==> config.mk <==
export PLATFORM = asap7
export DESIGN_NAME = pitch_frame_writer
export DESIGN_NICKNAME = d
export VERILOG_FILES = /design/src/rtl/pitch_frame_writer_pkg.sv /design/src/rtl/pitch_frame_writer.sv
export SDC_FILE = /design/constraint.sdc
export NUM_CORES = 1
export LEC_CHECK = 0
export BUFFER_PORTS_ARGS = -buffer_cell BUFx2_ASAP7_75t_R
export CAP_MARGIN = 20
export CELL_PAD_IN_SITES_DETAIL_PLACEMENT = 2
export CELL_PAD_IN_SITES_GLOBAL_PLACEMENT = 2
export CORE_MARGIN = 1.2
export CORE_UTILIZATION = 37
export CORNER = TC
export DETAILED_ROUTE_END_ITERATION = 10
export PLACE_DENSITY_LB_ADDON = 0.1
export SLEW_MARGIN = 0
export SYNTH_ARGS = -nofsm -noshare
export SYNTH_HDL_FRONTEND = slang
export SYNTH_SLANG_ARGS = --single-unit
==> constraint.sdc <==
# times in ps, capacitances in fF
create_clock -name clk -period 360 [get_ports clk]
set_clock_uncertainty 15 [all_clocks]
set_input_delay 36 -clock clk [delete_from_list [all_inputs] [get_ports clk]]
set_output_delay 36 -clock clk [all_outputs]
set_load 1 [all_outputs]
==> src/rtl/pitch_frame_writer_pkg.sv <==
// Shared analyzer definitions: frame-writer state encoding, sample widths and
// the default upper clamp for written song frequencies.
package pitch_frame_writer_pkg;

    localparam int HZ_W   = 15;
    localparam int DROP_W = 8;

    localparam logic [HZ_W-1:0] DEFAULT_MAX_HZ = 15'd20000;

    typedef enum logic [2:0] {
        IDLE,
        WAIT_PITCH,
        FETCH,
        CAPTURE,
        WRITE,
        FINISH
    } state_t;

    // Out-of-range detections are pinned to the ceiling; unvoiced (0) passes through.
    function automatic logic [HZ_W-1:0] clamp_hz(input logic [HZ_W-1:0] hz,
                                                 input logic [HZ_W-1:0] max_hz);
        return (hz > max_hz) ? max_hz : hz;
    endfunction

endpackage

==> src/rtl/pitch_frame_writer.sv <==
// Pairs each detected pitch with its reference note from ROM and writes both
// into the song/reference FIFOs together, one frame per detected pitch.
module pitch_frame_writer
    import pitch_frame_writer_pkg::*;
#(
    parameter int              LEN_W  = 12,
    parameter logic [HZ_W-1:0] MAX_HZ = DEFAULT_MAX_HZ
) (
    input  logic              clk,
    input  logic              rst,
    input  logic              start,
    input  logic [LEN_W-1:0]  song_len,
    input  logic              pitch_valid,
    input  logic [HZ_W-1:0]   pitch_hz,
    output logic              ref_rd_en,
    output logic [LEN_W-1:0]  ref_addr,
    input  logic [HZ_W-1:0]   ref_hz,
    input  logic              song_full,
    input  logic              ref_full,
    output logic              song_wr_en,
    output logic              ref_wr_en,
    output logic [HZ_W-1:0]   song_din,
    output logic [HZ_W-1:0]   ref_din,
    output logic              busy,
    output logic              done,
    output logic [DROP_W-1:0] drop_count
);

    state_t            state_q, state_d;
    logic [LEN_W-1:0]  len_q, idx_q, idx_inc;
    logic              hold_valid_q;
    logic [HZ_W-1:0]   hold_hz_q, cur_hz_q, song_q, ref_q;
    logic              busy_q, done_q;
    logic [DROP_W-1:0] drop_q;

    logic accept, consume, capture, write, finish;
    logic bypass, drop, load;

    assign idx_inc = idx_q + LEN_W'(1);

    always_ff @(posedge clk) begin
        if (rst) state_q <= IDLE;
        else     state_q <= state_d;
    end

    // NOTE: every signal written here gets a default first so no path leaves it
    // unassigned, which would otherwise infer a latch.
    always_comb begin
        state_d = state_q;
        accept  = 1'b0;
        consume = 1'b0;
        capture = 1'b0;
        write   = 1'b0;
        finish  = 1'b0;
        case (state_q)
            IDLE: begin
                if (start) begin
                    accept  = 1'b1;
                    state_d = (song_len == '0) ? FINISH : WAIT_PITCH;
                end
            end
            WAIT_PITCH: begin
                if (hold_valid_q || pitch_valid) begin
                    consume = 1'b1;
                    state_d = FETCH;
                end
            end
            FETCH:   state_d = CAPTURE;
            CAPTURE: begin
                capture = 1'b1;
                state_d = WRITE;
            end
            WRITE: begin
                if (!(song_full || ref_full)) begin
                    write   = 1'b1;
                    state_d = (idx_inc == len_q) ? FINISH : WAIT_PITCH;
                end
            end
            FINISH: begin
                finish  = 1'b1;
                state_d = IDLE;
            end
            default: state_d = IDLE;
        endcase

        // A sample consumed straight from the strobe never touches the holding register.
        bypass = consume && !hold_valid_q;
        drop   = (state_q != IDLE) && pitch_valid && hold_valid_q && !consume;
        load   = (state_q != IDLE) && pitch_valid && !bypass && !drop;
    end

    // NOTE: sequential state uses non-blocking assignments so every register
    // samples pre-edge values regardless of statement order.
    always_ff @(posedge clk) begin
        if (rst) begin
            len_q        <= '0;
            idx_q        <= '0;
            hold_valid_q <= 1'b0;
            hold_hz_q    <= '0;
            cur_hz_q     <= '0;
            song_q       <= '0;
            ref_q        <= '0;
            busy_q       <= 1'b0;
            done_q       <= 1'b0;
            drop_q       <= '0;
        end else begin
            done_q <= finish;
            if (accept) begin
                len_q  <= song_len;
                idx_q  <= '0;
                busy_q <= 1'b1;
            end
            if (finish) busy_q <= 1'b0;

            if (consume) cur_hz_q <= hold_valid_q ? hold_hz_q : pitch_hz;
            if (capture) begin
                song_q <= clamp_hz(cur_hz_q, MAX_HZ);
                ref_q  <= ref_hz;
            end
            if (write) idx_q <= idx_inc;

            if (load) begin
                hold_valid_q <= 1'b1;
                hold_hz_q    <= pitch_hz;
            end else if (consume) begin
                hold_valid_q <= 1'b0;
            end
            if (drop && drop_q != '1) drop_q <= drop_q + DROP_W'(1);
        end
    end

    // Outputs are forced quiet while rst is high, even before the state register clears.
    assign ref_rd_en  = (state_q == FETCH) && !rst;
    assign song_wr_en = write && !rst;
    assign ref_wr_en  = write && !rst;
    assign ref_addr   = rst ? '0 : idx_q;
    assign song_din   = rst ? '0 : song_q;
    assign ref_din    = rst ? '0 : ref_q;
    assign busy       = busy_q && !rst;
    assign done       = done_q && !rst;
    assign drop_count = rst ? '0 : drop_q;

endmodule

# --- After elaboration in Yosys (flattened, before gate mapping) ---
# Cells that the tools add are included.
classes:
  reduce_logical: 25
  mux: 24
  n_eq_ne: 10
  addsub: 2
  magnitude_cmp: 1
op_table:
  columns: ["op", "count"]
  rows:
  - ["$mux 15", 4]
  - ["$mux 12", 3]
  - ["$gt 15x15->1 const B", 1]
  - ["$mux 3", 5]
  - ["$pmux 3 s5", 1]
  - ["$add 12x1->12 const B", 1]
  - ["$eq 12x12->1", 1]
  - ["$logic_not 12->1", 1]
  - ["$logic_and 1x1->1", 11]
  - ["$mux 1", 10]
  - ["$add 8x1->8 const B", 1]
  - ["$mux 8", 1]
  - ["$ne 8x8->1 const B", 1]
  - ["$eq 3x2->1 const B", 2]
  - ["$eq 3x3->1 const B", 2]
  - ["$ne 2x2->1 const B", 3]
  - ["$logic_not 1->1", 5]
  - ["$reduce_bool 2->1", 2]
  - ["$eq 3x1->1 const B", 1]
  - ["$logic_not 3->1", 1]
  - ["$reduce_and 3->1", 1]
  - ["$reduce_bool 3->1", 1]
  - ["$logic_or 1x1->1", 2]
  - ["$reduce_or 2->1", 1]
word_totals:
  regBits: 98
  wordCells: 73

# --- Longest topological paths before layout ---
# Gate-level depths: netlist of the first run.
logic_depth:
  word_depth: 8
  depth_mapped: 9

# --- Least setup slack after synthesis of the first run ---
# Ideal clock, no wire load.
synth_path:
  path_type: "register -> register"
  from: "reg idx_q[1]"
  to: "reg state_q[2]"
  t_arrival_ps: 304.5
  required_time_ps: 324.4
  setup_slack_ps: 20.0
  stages_incl_launch_ff: 9
  synth_period_minus_slack_ps: 340.0
  path_buffers: 2
  path_cell_list: "DFFHQNx1 BUFx6f OR3x1 BUFx6f OR4x2 XNOR2x1 OR4x1 OR5x1 AOI221x1"
synth_between:
  elab_chain_len: 5
synth_rtl:
  columns: ["item", "line", "rtl"]
  rows:
  - ["start, declared", "pitch_frame_writer.sv:30", "logic [LEN_W-1:0] len_q, idx_q, idx_inc;"]
  - ["start signal, assigned", "pitch_frame_writer.sv:120", "if (write) idx_q <= idx_inc;"]
  - ["$add 12x1->12", "pitch_frame_writer.sv:39", "assign idx_inc = idx_q + LEN_W'(1);"]
  - ["$eq 12x12->1", "pitch_frame_writer.sv:76", "state_d = (idx_inc == len_q) ? FINISH : WAIT_PITCH;"]
  - ["$mux 3", "pitch_frame_writer.sv:76", null]
  - ["$mux 3", "pitch_frame_writer.sv:74", "if (!(song_full || ref_full)) begin"]
  - ["$pmux 3 s5", "pitch_frame_writer.sv:55", "case (state_q)"]
  - ["end signal, assigned", "pitch_frame_writer.sv:43", "else state_q <= state_d;"]
  - ["end, declared", "pitch_frame_writer.sv:29", "state_t state_q, state_d;"]
# No other way between the ends. The select of a mux whose other input is x is not followed.
# A chain may end at the register's enable or synchronous reset.

# --- Worst setup path in the final report of the first run ---
layout_path:
  from: "reg state_q[1]"
  to: "out song_wr_en"
layout_between:
  elab_chain_len: 3
layout_rtl:
  columns: ["item", "line", "rtl"]
  rows:
  - ["$eq 3x3->1", "pitch_frame_writer.sv:55", null]
  - ["$mux 1", "pitch_frame_writer.sv:55", null]
  - ["$logic_and 1x1->1", "pitch_frame_writer.sv:134", "assign song_wr_en = write && !rst;"]
  - ["end, declared", "pitch_frame_writer.sv:20", "output logic song_wr_en,"]
# No other way between the ends.

==> results of run 1 <==
## worst paths after layout
path / to / cells after the start / start / slack, ps
max: song_wr_en / 6 / state_q[1] / 19
min: song_q[4] / 4 / rst / 7
max reg2reg: state_q[2] / 6 / idx_q[6] / 24
min reg2reg: song_q[11] / 1 / cur_hz_q[11] / 46
## layout by cell type, fill, tap and decap left out, drive strengths merged
cell,synthesis,routed
OR3,14,14
AOI211,17,17
AND2,8,8
OR4,11,11
OA31,1,1
INV,30,33
BUF,46,229
AO21,14,14
OR2,8,8
XOR2,10,10
AOI21,4,4
AND3,12,12
XNOR2,12,12
NAND3,1,1
OAI22,2,2
DFFHQN,98,98
OR5,5,5
CKINVDC,0,2
AND4,5,5
AOI221,5,5
AO32,10,10
OA211,60,60
NOR3,3,3
OA21,15,15
NAND2,69,69
OAI21,7,7
NOR2,61,61
AO221,1,1
## flip-flops by register name, summed over array words and instances, names as in the netlist
signal	cells
idx_q	12
ref_q	15
cur_hz_q	15
len_q	12
hold_valid_q	1
done_q	1
hold_hz_q	15
song_q	15
busy_q	1
state_q	3
drop_q	8
## per-stage QoR
| step | instance area (um^2) | setup slack [ps] | hold WS, ps | utilization |
|---|---|---|---|---|
| after floorplan | 71.89 | 19.98 | 40.40 | - |
| after global placement | 81.05 | 34.96 | 46.97 | 0.4241 |
| after detailed placement | 81.05 | 32.02 | 47.72 | 0.4241 |
| after CTS | 90.16 | 2.780 | 6.143 | 0.4718 |
| after global routing | 90.35 | 7.535 | 4.372 | 0.4728 |
| final | 90.35 | 19.40 | 7.247 | 0.4728 |
## area by class of cell
cell class / instances / area share
clock buffer: 11 / 0.01727
tap: 102 / 0.03292
sequential: 98 / 0.3163
multi-input combinational: 355 / 0.4250
inverter: 30 / 0.01501
timing repair buffer: 218 / 0.1820
clock inverter: 5 / 0.01146
## cell families (layout without fill, tap and decap cells)
family	count (synthesis)	count (layout)	synth area share
AND/OR/NAND/NOR	197	197	0.2492
AO/OA/AOI/OAI	136	136	0.2344
flip-flops	98	98	0.3975
buffers and inverters	76	264	0.06956
XOR/XNOR	22	22	0.04928
## worst max-delay path, stage by stage, from the launching register on
cell,delay [ps]
DFFHQNx1,62
BUFx3,24
NAND2x1,13
OR4x1,46
OR2x6,35
INVx3,18
BUFx2,23
## cells in the mapped netlist, types with 3 or more instances
cell type and n:
AOI211x1 17, BUFx2 40, OAI21x1 7, NOR2x1 61
AND3x1 12, AO21x1 14, INVx1 29, XNOR2x2 11
DFFHQNx1 98, XOR2x2 10, AOI221x1 5, AND2x2 8
OR2x2 8, OA21x2 15, BUFx6f 4, OA211x2 60
AO32x1 10, OR5x1 5, OR4x1 10, OR3x1 14
NAND2x1 69, AOI21x1 4, AND4x1 5, NOR3x1 3
## where the power goes
group	internal (uW)	switching (uW)
Combinational	158	150
Sequential	405	39.9
Clock	95.7	129
## per-layer routing
layer	vias to the layer above	share of wire
M4	64	0.044
M5	0	0.032
M6	0	0
M2	3000	0.41
M1	2203	-
M3	189	0.52
M7	-	0
## what timing repair did
action	CTS	global route
pin swaps	1	0
hold buffers	87	0
endpoints found under the setup margin	2	2
endpoints found under the hold margin	63	0
setup buffers	1	2
gates resized for setup	1	1
==> results.toml, run 1 <==
[cells_and_area]
multi_input_area_um2 = 38.40
syn2layout_area_growth_pct = 25.67
area.sequential_um2 = 28.58
nets = 760
drive_gt1_frac = 0.4881
diodes = 0
final_cell_count_no_fill = 819
fillerInstances = 1258

[sta]
min_period_ps = 340.6
tightest_slew_ps = 119.4
relSlewSlack = 0.6268
fmax_ghz = 2.936
drv_slew = 0
rsz0062_at_grt = "false"
setup_viol = 0
tns_ps = 0
hold_violations = 0
fin_crit_sh = 0.9461

[run_status]
run_status = "completed"

[synth]
synth_warnings = 1
synth_top_cell_by_area = "DFFHQNx1"
synthesis.area_um2 = 71.89
synth_top_area_share = 0.3975
synth_cells = 529
async_reset_ff_frac = 0
synth-seq-cells = 98
syn-mean-instance-area_um2 = 0.1359
synth_fp_nets = 577
ys_seq_area_frac = 0.3975
synth.distinct_cells = 32
ys.flop_type = "DFFHQNx1"
ys_top_cells_by_area = "DFFHQNx1 40%, OA211x2 9.7%, NAND2x1 8.4%"

[detailed_routing]
antenna_left = 0
via_per_inst = 6.662
routed_wl_um = 1769
dr_wl_m4_um = 78
m2_length_um = 719
first_pass_iters = 3
post_drt_wl_per_cell_um = 2.160
routed-wl-m3_um = 914
drt_iter0_drc = 123
drc = 0
vias = 5456

[grt]
grtUsagem2 = 0.1756
grt_use_m3 = 0.1771
grt_max_degree = 55
grt_busiest_layer = "M3"
grt.overflow.total = 0
grt_pass1_wl_um = 2853
global_route.usage.m4 = 0.02422
first_global_vias = 5703
track_usage = 0.08223

[floorplanning]
die_y_um = 16.34
die_width_um = 16.34
core-area_um2 = 191.1
initial_core_util = 0.3762
die_area_um2 = 267.0
pin_count = 103
fp-row-count = 51

[clock_tree]
clk_pin_slew_ps = 34
numCtsBuffers = 9
cts.path.max_buffers = 2
cts.sink_count = 98
cts_root_buf = "BUFx4"
cts-htree-levels = 3
clock_latency_ps = 69
tritoncts = "done"

[critical_path]
worstSetupPathType = "flip-flop to output port"
required_ps = 309
endpoint_kind = "output port"
path_max_fanout = 9
setup.worst_path.start_class = "flip-flop"
arrival_ps = 290

[placed_design]
place_hpwl_um = 1216
gp_congestion = 0.5296
place_inst = 713
portBuffers = 102

[min_path]
hp-class = "input port to flip-flop"

[pwr]
leakagePower_uw = 0.08167
total_power_uw = 977.1
power_density_nw_per_um2 = 10810
vdd_drop_max_mv = 2.838

[job]
maxCapViolCount = 0
Note: power is estimated with default switching activity, not from simulation.
==> run 2, diff against run 1 <==
- SETUP_SLACK_MARGIN: unset -> 40.0
==> run 2 against run 1 <==
Against the previous run:
- flip-flop and latch count is the same
- sequential power is essentially flat
- core utilization grew 0.74 points
- register-to-register slack gained 17 ps
- worst hold slack gained 1.8 ps
- combinational power grew 4%
- clock power grew 4%
- design area grew 1.6%
- setup slack gained 21 ps
- wire length shrank 0.45%
- global-route usage shrank 0.062 points
==> results.toml, run 2 (synthesized netlist as in run 1, its figures left out) <==
[detailed_routing]
via_per_inst = 6.549
post_drt_wl_per_cell_um = 2.122
first_pass_iters = 4
routed-wl-m3_um = 922
drc = 0
antenna_left = 0
dr_wl_m4_um = 78
m2_length_um = 699
drt_iter0_drc = 101
vias = 5436
routed_wl_um = 1761

[clock_tree]
clk_pin_slew_ps = 32
cts.path.max_buffers = 2
clock_latency_ps = 68
cts-htree-levels = 3
numCtsBuffers = 9
cts_root_buf = "BUFx4"
cts.sink_count = 98
tritoncts = "done"

[grt]
grt_pass1_wl_um = 2823
grt_max_degree = 44
grt.overflow.total = 0
first_global_vias = 5749
track_usage = 0.08161

[critical_path]
setup.worst_path.start_class = "flip-flop"
regToRegSetupSlack_ps = 41
cpMaxStageDelayCell = "DFFHQNx1"
required_ps = 397
worstSetupPathType = "flip-flop to flip-flop"
r2r-end = "state_q[2]"
arrival_ps = 356
endpoint_kind = "flip-flop"
r2r.worst_path.cells = 6
path_max_fanout = 4
cp_cell_sequence = "OR4x1 > OR4x2 > OR2x2 > XNOR2x2 > OR5x1 > AOI221x1"
regToRegStartpoint = "idx_q[6]"
critical-path-max-stage-delay_ps = 59

[job]
maxCapViolCount = 0

[sta]
fin_crit_sh = 0.8865
drv_slew = 0
fin_ws_ps = 40.85
tightest_slew_ps = 126.0
fmax_ghz = 3.133
tns_ps = 0
setup_viol = 0
hold_violations = 0
min_period_ps = 319.2
relSlewSlack = 0.6061
rsz0062_at_grt = "true"

[pwr]
leakagePower_uw = 0.08511
power_density_nw_per_um2 = 10860
vdd_drop_max_mv = 2.724

[placed_design]
place_inst = 710
portBuffers = 102
place_hpwl_um = 1206
pre_cts_ws_ps = 34.68
placed_cell_area_um2 = 80.79
gp_congestion = 0.5323

[run_status]
run_status = "completed"

[floorplanning]
initial_core_util = 0.3762
die_width_um = 16.34
die_area_um2 = 267.0
pin_count = 103
fp-row-count = 51
core-area_um2 = 191.1
die_y_um = 16.34

[min_path]
holdCritStartpoint = "pitch_hz[9]"
holdPathStages = 5
min_to = "cur_hz_q[9]"
hp-class = "input port to flip-flop"

[cells_and_area]
fin_area_um2 = 91.77
drive_gt1_frac = 0.5027
final_cell_mix = "187 x BUFx2, 97 x DFFHQNx1, 68 x NAND2x1"
post-route-util = 0.4802
area.sequential_um2 = 28.59
final_cell_count_no_fill = 830
diodes = 0
layout_commonest_cell = "BUFx2"
nets = 771
fillerInstances = 1241
syn2layout_area_growth_pct = 27.64
multi_input_area_um2 = 38.62
## run 2: cell count changes in the layout (fill, tap and decap cells not counted), sizes merged
cell,before,now
CKINVDC,2,1
BUF,229,241
## run 2: worst max-delay path by stage
stage	startpoint	end	slack, ps	depth (start not counted)
6_report	idx_q[6]	state_q[2]	41	6
5_1_grt	state_q[1]	ref_wr_en	30	6
4_1_cts	idx_q[3]	state_q[2]	37	6
3_5_place_dp	idx_q[2]	state_q[2]	35	6
3_3_place_gp	idx_q[6]	state_q[2]	39	6
2_1_floorplan	idx_q[0]	state_q[2]	21	8
## run 2: power breakdown
group / leakage, uW / internal (uW) / total, uW / switching, uW
Clock: 0.00314 / 112 / 233 / 121
Combinational: 0.0602 / 166 / 319 / 153
Sequential: 0.0218 / 405 / 445 / 39.8
## run 2: per-layer routing
layer / track usage / part of all wire / up-vias
M1: - / - / 2225
M2: 0.1670 / 0.40 / 2961
M3: 0.1799 / 0.52 / 181
M4: 0.02186 / 0.044 / 69
M5: 0.02412 / 0.034 / 0
M6: 0 / 0 / 0
M7: 0 / 0 / -
## run 2: worst max-delay path, delay by kind of cell, from the launching register on
kind            cells  cell delay, ps
compound gates      1              16
xor+xnor            1              26
simple gates        4             186
flops               1              59
## run 2: per-stage QoR
| stage | power, uW | hold slack (ps) |
|---|---|---|
| floorplan | 703.5 | 40.40 |
| global placement | 745.7 | 46.64 |
| detailed placement | 748.7 | 47.34 |
| CTS | 999.2 | 0.1275 |
| global route | 1032 | 6.093 |
| finish | 996.3 | 9.048 |
## run 2: cell type report
cell class,instances,share of cell area
multi-input cells,355,0.4209
inverters,30,0.01525
clock buffers,12,0.02081
clock inverters,4,0.006673
repair buffers,229,0.1924
flip-flops and latches,98,0.3116
well taps,102,0.03241
## run 2: repair_timing
action,in CTS,in global routing
hold buffers,87,1
setup buffers,10,6
endpoints found under the setup margin,3,20
pin swaps,3,3
endpoints found under the hold margin,62,1
resized for setup,11,9
==> run 3, diff against run 2 <==
- RECOVER_POWER: unset -> 25
==> run 3 against run 2 <==
Against the previous run:
- design area is 0.17% lower
- via count decreased by 0.35%
- setup slack worse by 5.0 ps
- clock power hardly changed
- combinational power hardly changed
- power decreased by 0.14%
- register-to-register slack about the same
==> results.toml, run 3 (synthesized netlist as in run 1, its figures left out) <==
[run_status]
run_status = "completed"

[critical_path]
cpMostUsedCell = "BUFx2"
cpLargestDelayFamily = "buffers and inverters"
path_max_fanout = 40
worstSetupPathType = "input port to output port"
critical-path-max-stage-delay_ps = 113
required_ps = 309
cpMaxStageDelayCell = "BUFx2"
arrival_ps = 273
cp_cell_sequence = "BUFx2 > BUFx2 > BUFx2 > NOR2x1 > BUFx2"
endpoint_kind = "output port"
setup.worst_path.start_class = "input port"
crit_buf_inv = 4

[pwr]
total_power_uw = 995.0
vdd_drop_max_mv = 2.722
leakagePower_uw = 0.08469
power_density_nw_per_um2 = 10860

[detailed_routing]
dr_wl_m4_um = 79
routed-wl-m3_um = 918
post_drt_wl_per_cell_um = 2.116
antenna_left = 0
vias = 5417
routed_wl_um = 1756
drt_iter0_drc = 113
drc = 0
first_pass_iters = 4
via_per_inst = 6.527
m2_length_um = 697

[clock_tree]
clk_pin_slew_ps = 32
cts.path.max_buffers = 2
numCtsBuffers = 9
cts.sink_count = 98
clock_latency_ps = 68
cts-htree-levels = 3
tritoncts = "done"
cts_root_buf = "BUFx4"

[sta]
tightest_slew_ps = 227.7
whs_ps = 8.989
setup_viol = 0
tns_ps = 0
rsz0062_at_grt = "true"
fmax_ghz = 3.085
hold_violations = 0
relSlewSlack = 0.2884
fin_crit_sh = 0.9005
min_period_ps = 324.2
drv_slew = 0

[cells_and_area]
diodes = 0
final_cell_mix = "193 x BUFx2, 98 x DFFHQNx1, 68 x NAND2x1"
syn2layout_area_growth_pct = 27.42
fin_area_um2 = 91.61
layout_commonest_cell = "BUFx2"
nets = 771
drive_gt1_frac = 0.5014

[floorplanning]
initial_core_util = 0.3762
die_width_um = 16.34
core-area_um2 = 191.1
fp-row-count = 51
pin_count = 103
die_y_um = 16.34
die_area_um2 = 267.0

[placed_design]
place_hpwl_um = 1206
placed_cell_area_um2 = 80.79
gp_congestion = 0.5323
portBuffers = 102

[grt]
grt.overflow.total = 0
grt_pass1_wl_um = 2823
first_global_vias = 5749
grt_max_degree = 44
track_usage = 0.08161

[min_path]
hp-class = "input port to flip-flop"

[job]
maxCapViolCount = 0
==> run 3: cell types whose count changed in the layout (fill, tap and decap cells not counted) <==
cell,delta
BUFx2,+6
BUFx6f,-1
DFFHQNx1,+1
DFFHQNx2,-1
BUFx3,-5
==> run 3: power breakdown <==
group | internal [uW] | leakage [uW] | switching (uW) | total [uW]
Combinational | 165 | 0.0598 | 152 | 317
Sequential | 405 | 0.0217 | 39.8 | 445
Clock | 112 | 0.00314 | 121 | 233
==> run 3: final cells by class <==
type | instances | area, um^2
clock buffer | 12 | 1.910
clock inverter | 4 | 0.6124
fill | 1244 | 99.49
inverter | 30 | 1.400
multi-input combinational | 355 | 38.62
sequential | 98 | 28.58
tap | 102 | 2.974
timing repair buffer | 229 | 17.51
==> run 3: timing repair <==
action / in CTS / in global routing
setup buffers: 10 / 6
hold endpoints to repair: 62 / 1
setup endpoints to repair: 3 / 20
hold buffers: 87 / 1
gates resized for setup: 11 / 9
pin swaps: 3 / 3
==> run 3: per-stage QoR <==
step                setup slack (ps)  utilization  std cells
floorplan                      21.33            -        529
global placement               38.87       0.4228        710
detailed placement             34.68       0.4228        710
CTS                            37.31       0.4756        823
global route                   21.66       0.4794        830
finish                         35.82       0.4794        830
==> run 3: worst register-to-register path: cells and delay by family, from the launching register on <==
kind	cells	stage delay (ps)
AOI/OAI and AO/OA	1	17
xor gates and xnor gates	1	27
and+or+nand+nor	4	187
DFF	1	59
==> run 3: final timing paths <==
check,slack [ps],startpoint,cells past startpoint,to
hold reg to reg,46,cur_hz_q[1],1,cur_hz_q[1]
hold / removal,9,pitch_hz[9],5,cur_hz_q[9]
setup reg to reg,41,idx_q[6],6,state_q[2]
setup / recovery,36,rst,5,song_din[0]
==> run 3: layer usage <==
| layer | vias to the layer above | track usage | share of wire |
|---|---|---|---|
| M7 | - | 0 | 0 |
| M6 | 0 | 0 | 0 |
| M5 | 0 | 0.02412 | 0.035 |
| M4 | 67 | 0.02186 | 0.045 |
| M3 | 175 | 0.1799 | 0.52 |
| M2 | 2949 | 0.1670 | 0.40 |
| M1 | 2226 | - | - |
